--- config.mk ---
export PLATFORM = ihp-sg13g2
export DESIGN_NAME = flt2int
export DESIGN_NICKNAME = d
export VERILOG_FILES = /design/src/rtl/flt2int_pkg.sv /design/src/rtl/flt2int_data_mem.sv /design/src/rtl/flt2int.sv
export SDC_FILE = /design/constraint.sdc
export NUM_CORES = 1
export LEC_CHECK = 0
export ABC_AREA = 1
export BUFFER_PORTS_ARGS = -buffer_cell sg13g2_buf_2
export CORE_AREA = 18 18 81 84
export CTS_CLUSTER_SIZE = 4
export DETAILED_ROUTE_END_ITERATION = 8
export DIE_AREA = 0 0 99 102
export MAX_ROUTING_LAYER = Metal4
export PLACE_DENSITY = 0.73
export SYNTH_ARGS = -nofsm -noshare
export SYNTH_HDL_FRONTEND = slang
export SYNTH_SLANG_ARGS = --single-unit
--- constraint.sdc ---
create_clock -name clk -period 1.9 [get_ports clk]
set_input_delay 0.285 -clock clk [delete_from_list [all_inputs] [get_ports clk]]
set_output_delay 0.285 -clock clk [all_outputs]
set_load 0.02 [all_outputs]
--- src/rtl/flt2int_pkg.sv ---
// flt2int_pkg: shared FSM state type, exponent constants and default memory map for flt2int.
package flt2int_pkg;
  typedef enum logic [2:0] {RD_HI, RD_LO, CLASSIFY, SHIFT, ROUND, WR_HI, WR_LO, DONE} state_t;
  localparam logic [4:0]  EXP_BIAS  = 5'd15;
  localparam logic [4:0]  EXP_UNITY = 5'd25;
  localparam logic [4:0]  EXP_SAT   = 5'd30;
  localparam logic [14:0] MAG_MAX   = 15'h7FFF;
  localparam int DEF_MEM_DEPTH = 256;
  localparam int DEF_FLT_HI    = 5;
  localparam int DEF_FLT_LO    = 6;
  localparam int DEF_INT_HI    = 1;
  localparam int DEF_INT_LO    = 2;
endpackage

--- src/rtl/flt2int_data_mem.sv ---
// data_mem: byte memory with combinational read and synchronous write; contents survive reset.
module data_mem #(
  parameter int MEM_DEPTH = 256
) (
  input  logic                         clk,
  input  logic [$clog2(MEM_DEPTH)-1:0] addr,
  input  logic                         wr_en,
  input  logic [7:0]                   data_in,
  output logic [7:0]                   data_out
);
  logic [7:0] my_memory [MEM_DEPTH];
  always_ff @(posedge clk)
    if (wr_en) my_memory[addr] <= data_in;
  assign data_out = my_memory[addr];
endmodule

--- src/rtl/flt2int.sv ---
// flt2int: half-float to sign-magnitude int16 via an iterative shifter; FLT2INT_ROUND_EN selects round-to-nearest-even, else truncation.
module flt2int
  import flt2int_pkg::*;
#(
  parameter int MEM_DEPTH = DEF_MEM_DEPTH,
  parameter int FLT_HI    = DEF_FLT_HI,
  parameter int FLT_LO    = DEF_FLT_LO,
  parameter int INT_HI    = DEF_INT_HI,
  parameter int INT_LO    = DEF_INT_LO
) (
  input  logic clk,
  input  logic reset,
  output logic done
);
  localparam int AW = $clog2(MEM_DEPTH);
  state_t      r_state;
  logic [15:0] r_flt;
  logic [14:0] r_mag;
  logic [3:0]  r_n;
  logic        r_left;
  logic [4:0]  w_exp;
  logic [10:0] w_man;
  logic [3:0]  w_n;
  logic [AW-1:0] w_addr;
  logic        w_wr_en, w_rnd;
  logic [7:0]  w_din, w_dout;
  assign w_exp   = r_flt[14:10];
  assign w_man   = {1'b1, r_flt[9:0]};
  assign w_n     = 4'((w_exp < EXP_BIAS - 5'd1 || w_exp >= EXP_SAT) ? 5'd0 :
                      (w_exp <= EXP_UNITY) ? EXP_UNITY - w_exp : w_exp - EXP_UNITY);
  assign w_addr  = AW'(r_state == RD_HI ? FLT_HI : r_state == RD_LO ? FLT_LO :
                       r_state == WR_HI ? INT_HI : INT_LO);
  assign w_wr_en = (r_state == WR_HI) || (r_state == WR_LO);
  assign w_din   = (r_state == WR_HI) ? {r_flt[15], r_mag[14:8]} : r_mag[7:0];
`ifdef FLT2INT_ROUND_EN
  logic r_guard, r_sticky;
  assign w_rnd = r_guard & (r_sticky | r_mag[0]);
`else
  assign w_rnd = 1'b0;
`endif
  data_mem #(.MEM_DEPTH(MEM_DEPTH)) dm1 (
    .clk(clk), .addr(w_addr), .wr_en(w_wr_en), .data_in(w_din), .data_out(w_dout)
  );
  always_ff @(posedge clk or posedge reset) begin
    if (reset) begin
      r_state <= RD_HI;
      r_flt   <= '0;
      r_mag   <= '0;
      r_n     <= '0;
      r_left  <= 1'b0;
      done    <= 1'b0;
`ifdef FLT2INT_ROUND_EN
      r_guard  <= 1'b0;
      r_sticky <= 1'b0;
`endif
    end else begin
      case (r_state)
        RD_HI: begin
          r_flt[15:8] <= w_dout;
          r_state     <= RD_LO;
        end
        RD_LO: begin
          r_flt[7:0] <= w_dout;
          r_state    <= CLASSIFY;
        end
        CLASSIFY: begin
          r_mag   <= (w_exp < EXP_BIAS - 5'd1) ? 15'd0 : (w_exp >= EXP_SAT) ? MAG_MAX : {4'b0, w_man};
          r_left  <= w_exp > EXP_UNITY;
          r_n     <= w_n;
          r_state <= (w_n != 4'd0) ? SHIFT : ROUND;
`ifdef FLT2INT_ROUND_EN
          r_guard  <= 1'b0;
          r_sticky <= 1'b0;
`endif
        end
        SHIFT: begin
          r_mag   <= r_left ? r_mag << 1 : r_mag >> 1;
          r_n     <= r_n - 4'd1;
          r_state <= (r_n == 4'd1) ? ROUND : SHIFT;
`ifdef FLT2INT_ROUND_EN
          // sticky collects every bit that falls past the guard position
          if (!r_left) begin
            r_guard  <= r_mag[0];
            r_sticky <= r_sticky | r_guard;
          end
`endif
        end
        ROUND: begin
          r_mag   <= r_mag + {14'd0, w_rnd};
          r_state <= WR_HI;
        end
        WR_HI: r_state <= WR_LO;
        WR_LO: begin
          r_state <= DONE;
          done    <= 1'b1;
        end
        DONE: r_state <= DONE;
        default: r_state <= RD_HI;
      endcase
    end
  end
endmodule
* After elaboration in Yosys (flattened, before gate mapping)
Memory sizes are Yosys's and may differ from the RTL's. Index checks and enable logic that the tools add are counted.
Storage, ports and cells: output and inout port bits 1, word-level logic and storage cells 48, input bits 2, register bits 40, memories 1, bits in writable memories 2048
Memories:
- dm1.my_memory | depth 256, bits a word 8, read ports 1, clocked after memory_dff 0, wr ports 1, RTL line flt2int_data_mem.sv:11 | logic [7:0] my_memory [MEM_DEPTH];
Operators by class: reduce and logical (&&, ||, !) cells 8, equal/unequal tests 8, add/sub/neg operators 3, order comparisons 4, bitwise gates (word level) 1, multiplexer cells 16
Operators with widths (number):
- $mux 15 | 3
- $pmux 15 s2 | 1
- $pmux 3 s7 | 1
- $eq 3x3->1 const B | 4
- $mux 3 | 4
- $mux 4 | 2
- $mux 8 | 1
- $pmux 4 s2 | 1
- $eq 3x2->1 const B | 2
- $ge 5x5->1 const B | 1
- $gt 5x5->1 const B | 1
- $le 5x5->1 const B | 1
- $lt 5x4->1 const B | 1
- $eq 4x1->1 const B | 1
- $reduce_bool 4->1 | 1
- $sub 4x1->4 const B | 1
- $sub 4x4->4 const A | 1
- $sub 4x4->4 const B | 1
- $eq 3x1->1 const B | 1
- $logic_not 3->1 | 1
- $reduce_bool 3->1 | 1
- $logic_or 1x1->1 | 2
- $mux 1 | 2
- $mux 2 | 1
- 4 further kinds | 4

* Depth between registers and ports, before layout
Gate-level depths: netlist of the first run.
word-level depth 6, mapped depth 9, mapped depth without buffers 9

* Hierarchy
From an unflattened synthesis of the first run, not the netlist that was laid out.
Unflattened totals: cells, all modules 11457, area, all modules 188980.2 um^2
Modules (own cells, without submodules):
- data_mem | area an instance 185039.8 um^2, instances 1, sequential area each 100329.1 um^2, cells an instance 11168
- flt2int | area an instance 3940.4 um^2, instances 1, sequential area each 1959.6 um^2, cells an instance 289

* Worst setup path before layout of the first run
OpenSTA, ideal clock, no wires.
kind reg-to-reg, start point register r_state[1], end point register r_n[3], stages on the path, launching flop included 8, clock period less this slack 882 ps, slack 1018 ps, arrival time 753 ps, buffers on the path 0, data required time 1771 ps, setup time 129 ps, cell sequence dfrbpq_1 > inv_1 > nor2_2 > nand2_2 > nor3_2 > nor2b_1 > o21ai_1 > o21ai_1
On the way: cells in the longest elaborated chain, start to end 2, elaborated cells between the ends (all ways) 4, classes of those cells eq/ne: 2; mux: 1; reduce/logical: 1
Ends and longest elaborated chain:
- start: declaration | RTL line flt2int.sv:16 | state_t r_state;
- start signal: assignment | RTL line flt2int.sv:70 | r_state <= (w_n != 4'd0) ? SHIFT : ROUND;
- start signal: assignment | RTL line flt2int.sv:79 | r_state <= (r_n == 4'd1) ? ROUND : SHIFT;
- $eq 3x2->1 | RTL line flt2int.sv:57 | case (r_state)
- $pmux 4 s2 / $reduce_bool 2->1 (equally long branches)
- end signal: assignment | RTL line flt2int.sv:69 | r_n <= w_n;
- end signal: assignment | RTL line flt2int.sv:78 | r_n <= r_n - 4'd1;
- end: declaration | RTL line flt2int.sv:19 | logic [3:0] r_n;
Parallel ways exist; a longest one is shown, timed or not. A chain may end at the register's enable or synchronous reset.

* Final worst setup path of the first run
Ends and elaborated chain as after synthesis.

==> flow_summary.toml, run 1 <==
[outcome]
outcome = "finished, final reports clean"

[placement]
io_buffers = 2
pre_cts_ws_ns = 0.927
dp_hpwl_microns = 1390
gp_congestion = 0.571

[critical_path]
path_buf_inv = 1
worstSetupPathType = "reg2reg"
cpPeakStageDelay_ns = 0.26
crit_slowest_cell = "dfrbpq_1"
worst_ep_required_time_ns = 1.95
path_cells = "inv_1, nor2_2, nand2_2, nor3_2, nor2b_1, o21ai_1, o21ai_1"
crit_arrival_ns = 1.06
worst_path_most_repeated_cell = "o21ai_1"
path_delay_family = "simple AND/OR/NAND/NOR gates"
cp_max_fo = 5
critPathCaptureType = "flop"
start_kind = "flop"

[yosys]
synth_cells = 96
synth_top_area_cell = "dfrbpq_1"
yosys_warnings = 4
post_synth_num_cell_types = 19
synthFlopType = "dfrbpq_1"
syn-cell-area_sq_mm = 0.00135
synth.net_count = 98
synth_common_cells = "nand2_1, nor2_1, dfrbpq_1, inv_1, nand3_1"
avgSynthCellArea_sq_um = 14.1
synth_top_area_share = 0.472
synthTopCellsByArea = "dfrbpq_1, nand2_1, nor2_1, nand3_1, inv_1"
yosysSeqAreaShare = 0.472
synth_seq_cells = 13

[grt]
grt_max_degree = 8
grt_pass1_wl_microns = 3150
grt_overflow = 0
track_usage = 0.0383
grt_pass1_vias = 570
antenna_found_initial = 0

[clock_network]
clock_latency_ns = 0.17
tritoncts = "built"
cts_setup_buffers = 0
clkTransAtPathRegs_ns = 0.07
clockRootBuffer = "buf_2"
clockBufferDepth = 2
htreeDepth = 1
numCtsBuffers = 3
tritoncts_num_sinks = 13
hold_buffers = 0
post_cts_resize_count = 0

[drt]
vias_per_cell = 5.62
drcViolationCount = 0
wire_per_inst_microns = 17.4
vias = 556
drt_iter0_drc = 10
routed_wl_microns = 1730
dr.pass1.iters = 4
ant_nets = 0

[sta]
fin_ws_ns = 0.891
finClkSkew_ns = 0.000965
drv_fanout = 0
fin_crit_sh = 0.531
hold_viol = 0
fmax_ghz = 0.991
period_minus_slack_ns = 1.01
worstMarginPinSlew_ns = 0.173
maxSlewViolCount = 0
tns_ns = 0
setup_viol = 0
rsz0062_at_grt = "false"
maxSlewHeadroom = 0.931

[die]
tap_cells = 0
die_w_microns = 99
die_y_microns = 102
rows = 17
start_util = 0.337
ioPinCount = 3
fp.coreArea_sq_mm = 0.00401
dieArea_sq_mm = 0.0101

[power]
ir_drop_v = 0.00158
pwr_density_cell_mw_per_mm2 = 328
cellLeakagePower_uw = 0.167

[min_path]
hp-class = "reg2reg"

[layout]
fillCellCount = 275
multi_input_area_sq_um = 550
syn2layout_area_growth_pct = 0.403
nets = 102
seqCellArea_sq_um = 637
antennaDiodeCount = 0
drive_gt1_frac = 0.162

[flow_run]
max_cap_viol_count = 0
==> flip-flops by register name, summed over array words and instances (netlist names) <==
name and count:
r_flt 5, r_n 4, done 1, r_state 3
==> per-stage QoR <==
step                      area, sq um  instances  hold slack, ns   util  power (uW)
after floorplan                  1350         96           0.282      -         364
after global placement           1320         95           0.277  0.330         366
after detailed placement         1320         95           0.280  0.330         366
after CTS                        1360         99           0.300  0.338         447
after global routing             1360         99           0.328  0.338         457
final                            1360         99           0.299  0.338         445
==> final cells by class <==
| type | instances | share of cell area |
|---|---|---|
| timing repair buffer | 4 | 0.0241 |
| clock buffer | 3 | 0.0201 |
| sequential | 13 | 0.470 |
| inverter | 16 | 0.0763 |
| multi-input combinational | 62 | 0.406 |
| clock inverter | 1 | 0.00402 |
==> worst reg2reg max path, stage by stage, from the launching register on <==
cell and delay [ns]:
dfrbpq_1 0.26, inv_1 0.07, nor2_2 0.11, nand2_2 0.09
nor3_2 0.11, nor2b_1 0.13, o21ai_1 0.07, o21ai_1 0.04
==> cells by family (layout without fill, tap and decap cells) <==
| kind of cell | Yosys count | count (layout) | synth area share |
|---|---|---|---|
| and+or+nand+nor | 51 | 51 | 0.327 |
| buffers and inverters | 21 | 24 | 0.121 |
| DFF | 13 | 13 | 0.472 |
| AOI/OAI and AO/OA | 10 | 10 | 0.0698 |
| xor gates and xnor gates | 1 | 1 | 0.0108 |
==> metal layers <==
layer	wire length [microns]	global-route usage	vias to the layer above
Metal5	0	-	-
Metal4	37	0	0
Metal3	726	0.0424	6
Metal2	961	0.0715	235
Metal1	-	-	315
==> report_power, final <==
group          internal, uW  switching (uW)
Clock                  33.3            53.2
Combinational          1.22            3.40
Sequential              354               0
==> cells in the final DEF, fill, tap and decap left out <==
master / instances
inv_1: 14
nor2_1: 14
nand2_1: 14
dfrbpq_1: 13
nand3_1: 8
o21ai_1: 7
buf_2: 5
nor2_2: 4
inv_4: 3
nor2b_1: 3
nor3_2: 2
nand2_2: 2
nand4_1: 2
a22oi_1: 2
buf_1: 2
a21oi_1: 1
xnor2_1: 1
nor3_1: 1
nand2b_1: 1
==> final timing paths <==
path                                       from               endpoint  slack, ns  cells after the start
hold / removal                 done$_DFFE_PP0P_       done$_DFFE_PP0P_       0.30                      1
max in group asynchronous                 reset  r_flt[11]$_DFFE_PP0P_       1.14                      4
hold reg to reg                done$_DFFE_PP0P_       done$_DFFE_PP0P_       0.30                      1
min in group asynchronous                 reset   r_state[2]$_DFF_PP0_       0.39                      2
setup / recovery           r_state[1]$_DFF_PP0_     r_n[3]$_DFFE_PP0P_       0.89                      7
setup reg to reg           r_state[1]$_DFF_PP0_     r_n[3]$_DFFE_PP0P_       0.89                      7
Note: power is estimated with default switching activity, not from simulation.
==> run 2: changes to the inputs <==
--- a/config.mk
+++ b/config.mk
@@ -5,14 +5,14 @@
 export SDC_FILE = /design/constraint.sdc
 export NUM_CORES = 1
 export LEC_CHECK = 0
-export ABC_AREA = 1
+export ABC_AREA = 0
 export BUFFER_PORTS_ARGS = -buffer_cell sg13g2_buf_2
 export CORE_AREA = 18 18 81 84
 export CTS_CLUSTER_SIZE = 4
 export DETAILED_ROUTE_END_ITERATION = 8
 export DIE_AREA = 0 0 99 102
 export MAX_ROUTING_LAYER = Metal4
-export PLACE_DENSITY = 0.73
+export PLACE_DENSITY = 0.76
 export SYNTH_ARGS = -nofsm -noshare
 export SYNTH_HDL_FRONTEND = slang
 export SYNTH_SLANG_ARGS = --single-unit
==> constraint.sdc (replaced) <==
create_clock -name clk -period 0.9 [get_ports clk]
set_input_delay 0.135 -clock clk [delete_from_list [all_inputs] [get_ports clk]]
set_output_delay 0.135 -clock clk [all_outputs]
set_load 0.02 [all_outputs]
==> run 2 against run 1 <==
Synthesized cell count fell by 6.3%. Combinational power rose by 120%. Critical path depth fell by 3. Via count rose by 10%. Setup slack got worse by 0.84 ns. Non-clock buffer count rose by 14. Clock power rose by 110%. Fmax rose by 18%. First-iteration DRC count rose to 7.1 times the previous value. Die area did not move. Total power rose by 110%. Cell area rose by 9.0%.
==> flow_summary.toml, run 2 <==
[sta]
maxSlewViolCount = 0
hold_viol = 0
fin_crit_sh = 0.947
maxSlewHeadroom = 0.916
worstMarginPinSlew_ns = 0.210
period_minus_slack_ns = 0.852
fmax_ghz = 1.17
setup_viol = 0
drv_fanout = 0
finClkSkew_ns = 0.00474
fin_ws_ns = 0.0475
rsz0062_at_grt = "true"

[layout]
final_cell_mix = "buf_1, dfrbpq_1, inv_1"
final_common_cell = "buf_1"
drive_gt1_frac = 0.165
fillCellCount = 257
multi_input_area_sq_um = 591
finish.utilization = 0.368
seqCellArea_sq_um = 642
nets = 106
design_area_sq_mm = 0.00148
antennaDiodeCount = 0
regMostFlops = "r_flt"
syn2layout_area_growth_pct = 9.85
top_regs = "r_flt x5, r_n x4, r_state x3"
largest_reg_flops = 5

[yosys]
synth_top_area_cell = "dfrbpq_1"
yosysMostFrequentCell = "dfrbpq_1"
synth_top_area_share = 0.474
synthFlopType = "dfrbpq_1"
post_synth_num_cell_types = 25
synthTopCellsByArea = "dfrbpq_1, nor2b_1, o21ai_1, nor2_1, a21oi_1"
synth_seq_cells = 13
avgSynthCellArea_sq_um = 14.9
syn-cell-area_sq_mm = 0.00134
yosysSeqAreaShare = 0.474
synth_common_cells = "dfrbpq_1, inv_1, nor2_1, nor2b_1, o21ai_1"
synth_cells = 90
yosys_warnings = 4
synth.net_count = 92

[clock_network]
clockBufferDepth = 2
tritoncts_num_sinks = 13
clkTransAtPathRegs_ns = 0.07
tritoncts = "built"
htreeDepth = 1
hold_buffers = 0
numCtsBuffers = 3
clock_latency_ns = 0.17
clockRootBuffer = "buf_2"

[die]
ioPinCount = 3
die_y_microns = 102
die_w_microns = 99
dieArea_sq_mm = 0.0101
start_util = 0.335
rows = 17
tap_cells = 0
fp.coreArea_sq_mm = 0.00401

[placement]
gp_congestion = 0.564
placed_area_sq_mm = 0.00137
pre_cts_ws_ns = 0.0245
dp_hpwl_microns = 1500
io_buffers = 2

[grt]
grt_pass1_wl_microns = 3270
track_usage = 0.0389
grt_overflow = 0
antenna_found_initial = 0
grt_max_degree = 9
grt_pass1_vias = 597

[critical_path]
worstSetupPathType = "reg2reg"
crit_arrival_ns = 0.90
path_buf_inv = 0
cpPeakStageDelay_ns = 0.23
path_delay_family = "compound AO/OA/AOI/OAI gates"
crit_slowest_cell = "a221oi_1"
worst_ep_required_time_ns = 0.95
start_kind = "flop"
critPathCaptureType = "flop"
cp_max_fo = 3
path_cells = "nand3_1, a221oi_1, o21ai_1, a22oi_1"

[power]
p_int_uw = 820
seqPwrFrac = 0.797
cellLeakagePower_uw = 0.165
ir_drop_v = 0.00385
pwr_density_cell_mw_per_mm2 = 635
p_switching_uw = 117
pwr-share-comb = 0.011
switching_share = 0.125
clkPwrFrac = 0.192

[min_path]
hp-class = "in2async"

[drt]
drcViolationCount = 0
ant_nets = 0
dr.pass1.iters = 4
vias_per_cell = 5.96
wl_metal2_microns = 1090
dr.max_layer_used = "Metal4"
vias = 614
routed_wl_microns = 1920
wire_per_inst_microns = 18.7
drt_iter0_drc = 71
dr_wl_metal3_microns = 769
wl_metal4_microns = 60

[flow_run]
max_cap_viol_count = 0

[outcome]
outcome = "finished, final reports clean"
## run 2: logic make-up (layout without fill, tap and decap cells)
logic type / after synthesis / after routing / share of synthesized area
simple gates: 39 / 39 / 0.262
flops: 13 / 13 / 0.474
compound gates: 20 / 20 / 0.148
buf+inv: 17 / 30 / 0.105
xor+xnor: 1 / 1 / 0.0108
## run 2: final timing paths
kind | start | endpoint | slack (ns) | cells after the start
hold reg to reg | done$_DFFE_PP0P_ | done$_DFFE_PP0P_ | 0.30 | 1
setup reg to reg | r_flt[11]$_DFFE_PP0P_ | r_state[1]$_DFF_PP0_ | 0.05 | 4
setup / recovery | r_flt[11]$_DFFE_PP0P_ | r_state[1]$_DFF_PP0_ | 0.05 | 4
min in group clk | done$_DFFE_PP0P_ | done$_DFFE_PP0P_ | 0.30 | 1
hold / removal | reset | r_flt[13]$_DFFE_PP0P_ | 0.27 | 2
max in group asynchronous | reset | done$_DFFE_PP0P_ | 0.42 | 3
## run 2: metrics by stage
stage | instances | TNS (ns) | total power, uW | hold slack [ns]
after floorplan | 90 | 0 | 768 | 0.284
after global placement | 97 | 0 | 772 | 0.275
after detailed placement | 97 | 0 | 772 | 0.281
after CTS | 101 | 0 | 944 | 0.271
after global routing | 103 | -0.0272 | 962 | 0.281
final | 103 | 0 | 938 | 0.270
## run 2: layer usage
layer | track usage | up-vias
Metal4 | 0 | 0
Metal2 | 0.0710 | 264
Metal1 | - | 333
Metal3 | 0.0442 | 17
Metal5 | - | -
## run 2: cell type report
| cell class | count | share of cell area |
|---|---|---|
| Clock buffer | 3 | 0.0184 |
| Multi-Input combinational cell | 60 | 0.400 |
| Inverter | 8 | 0.0295 |
| Sequential cell | 13 | 0.435 |
| Clock inverter | 1 | 0.00369 |
| Timing Repair Buffer | 18 | 0.113 |
## run 2: power by group through the flow
stage,combinational [uW],clock [uW],sequential [uW]
after global routing,11.3,206,745
after global placement,9.89,0,762
after CTS,10.3,187,746
after floorplan,5.53,0,762
final,10.1,180,748
after detailed placement,10.2,0,762
## run 2: what timing repair did
| action | in CTS | in global routing |
|---|---|---|
| setup buffers | 0 | 2 |
| gates resized for setup | 0 | 12 |
| endpoints found under the setup margin | 0 | 5 |
==> run 3: changes to the inputs <==
--- a/config.mk
+++ b/config.mk
@@ -8,11 +8,12 @@
 export ABC_AREA = 0
 export BUFFER_PORTS_ARGS = -buffer_cell sg13g2_buf_2
 export CORE_AREA = 18 18 81 84
-export CTS_CLUSTER_SIZE = 4
+export CTS_CLUSTER_SIZE = 8
 export DETAILED_ROUTE_END_ITERATION = 8
 export DIE_AREA = 0 0 99 102
 export MAX_ROUTING_LAYER = Metal4
 export PLACE_DENSITY = 0.76
+export RECOVER_POWER = 25
 export SYNTH_ARGS = -nofsm -noshare
 export SYNTH_HDL_FRONTEND = slang
 export SYNTH_SLANG_ARGS = --single-unit
==> run 3 against run 2 <==
Fmax decreased by 0.26%. Critical path depth stayed put. Register-to-register slack about the same. Largest cell class unchanged.
==> flow_summary.toml, run 3 (synthesized netlist as in run 2, its figures left out) <==
[outcome]
outcome = "finished, final reports clean"

[sta]
setup_viol = 0
maxSlewHeadroom = 0.903
maxSlewViolCount = 0
worstMarginPinSlew_ns = 0.244
drv_fanout = 0
fmax_ghz = 1.17
hold_viol = 0
fin_ws_ns = 0.0453
period_minus_slack_ns = 0.855
finClkSkew_ns = 0.00486
rsz0062_at_grt = "true"
fin_crit_sh = 0.950

[clock_network]
hold_buffers = 0
numCtsBuffers = 3
clockRootBuffer = "buf_2"
htreeDepth = 1
tritoncts_num_sinks = 13
clock_latency_ns = 0.17
tritoncts = "built"
clkTransAtPathRegs_ns = 0.07
clockBufferDepth = 2

[die]
die_y_microns = 102
dieArea_sq_mm = 0.0101
start_util = 0.335
rows = 17
tap_cells = 0
ioPinCount = 3
fp.coreArea_sq_mm = 0.00401
die_w_microns = 99

[layout]
nets = 106
fillCellCount = 258
top_regs = "r_flt x5, r_n x4, r_state x3"
multi_input_area_sq_um = 591
final_cell_mix = "buf_1, dfrbpq_1, inv_1"
drive_gt1_frac = 0.155
final_common_cell = "buf_1"
syn2layout_area_growth_pct = 9.72
antennaDiodeCount = 0
regMostFlops = "r_flt"
seqCellArea_sq_um = 642
final_cells = 103
largest_reg_flops = 5

[flow_run]
max_cap_viol_count = 0

[critical_path]
cpPeakStageDelay_ns = 0.23
path_cells = "nand3_1, a221oi_1, o21ai_1, a22oi_1"
crit_arrival_ns = 0.90
rrSetupSlack_ns = 0.05
crit_slowest_cell = "a221oi_1"
r2r_start = "r_flt[11]$_DFFE_PP0P_"
reg2reg_depth = 4
start_kind = "flop"
cp_max_fo = 3
critPathCaptureType = "flop"
worstSetupPathType = "reg2reg"
timing.rr.end = "r_state[1]$_DFF_PP0_"
worst_ep_required_time_ns = 0.95

[grt]
grt_max_degree = 9
track_usage = 0.0389
grt_pass1_vias = 597
grt_overflow = 0
antenna_found_initial = 0
grt_pass1_wl_microns = 3270

[drt]
ant_nets = 0
drt_iter0_drc = 70
drcViolationCount = 0
wire_per_inst_microns = 18.7
vias_per_cell = 5.99
routed_wl_microns = 1930
vias = 617
dr.pass1.iters = 4

[min_path]
hp-class = "in2async"

[placement]
gp_congestion = 0.564
pre_cts_ws_ns = 0.0245
io_buffers = 2
dp_hpwl_microns = 1500
placed_cells = 97

[power]
cellLeakagePower_uw = 0.165
pwr_density_cell_mw_per_mm2 = 635
ir_drop_v = 0.00385
run 3: per-layer routing:
layer	GRT usage	wire, microns	vias up
Metal2	0.0710	1130	271
Metal5	-	0	-
Metal3	0.0442	767	12
Metal4	0	33	0
Metal1	-	-	334
run 3: cell type report:
cell class / instances / area share
inverters: 8 / 0.0295
clock inverters: 1 / 0.00369
flip-flops and latches: 13 / 0.435
multi-input cells: 60 / 0.401
clock buffers: 3 / 0.0185
repair buffers: 18 / 0.112
run 3: power breakdown:
group	internal, uW	switching, uW	total, uW
sequential	748	0	748
clock	70.2	109	180
combinational	1.95	7.68	9.63
total	820	117	937
run 3: through the flow:
stage          total power [uW]  area (sq um)   util  hold WS, ns  setup TNS [ns]
2_1_floorplan               768          1340      -        0.284               0
3_3_place_gp                772          1370  0.342        0.275               0
3_5_place_dp                772          1370  0.342        0.281               0
4_1_cts                     944          1400  0.350        0.271               0
5_1_grt                     962          1480  0.368        0.278         -0.0272
6_report                    937          1480  0.368        0.270               0
run 3: critical path: cells and delay by family (launching register included):
kind | cells | cell delay [ns]
simple gates | 1 | 0.10
flops | 1 | 0.22
compound gates | 3 | 0.41
run 3: what timing repair did:
| action | in CTS | in global routing |
|---|---|---|
| resized for setup | 0 | 12 |
| setup buffers | 0 | 2 |
| endpoints found under the setup margin | 0 | 5 |
run 3: worst max-delay path by stage:
stage	start	end	slack, ns
2_1_floorplan	r_flt[13]$_DFFE_PP0P_	r_state[1]$_DFF_PP0_	0.03
3_3_place_gp	r_flt[11]$_DFFE_PP0P_	r_state[1]$_DFF_PP0_	0.05
3_5_place_dp	r_flt[13]$_DFFE_PP0P_	r_state[1]$_DFF_PP0_	0.02
4_1_cts	r_flt[13]$_DFFE_PP0P_	r_state[1]$_DFF_PP0_	0.01
5_1_grt	r_flt[11]$_DFFE_PP0P_	r_state[1]$_DFF_PP0_	-0.03
6_report	r_flt[11]$_DFFE_PP0P_	r_state[1]$_DFF_PP0_	0.05
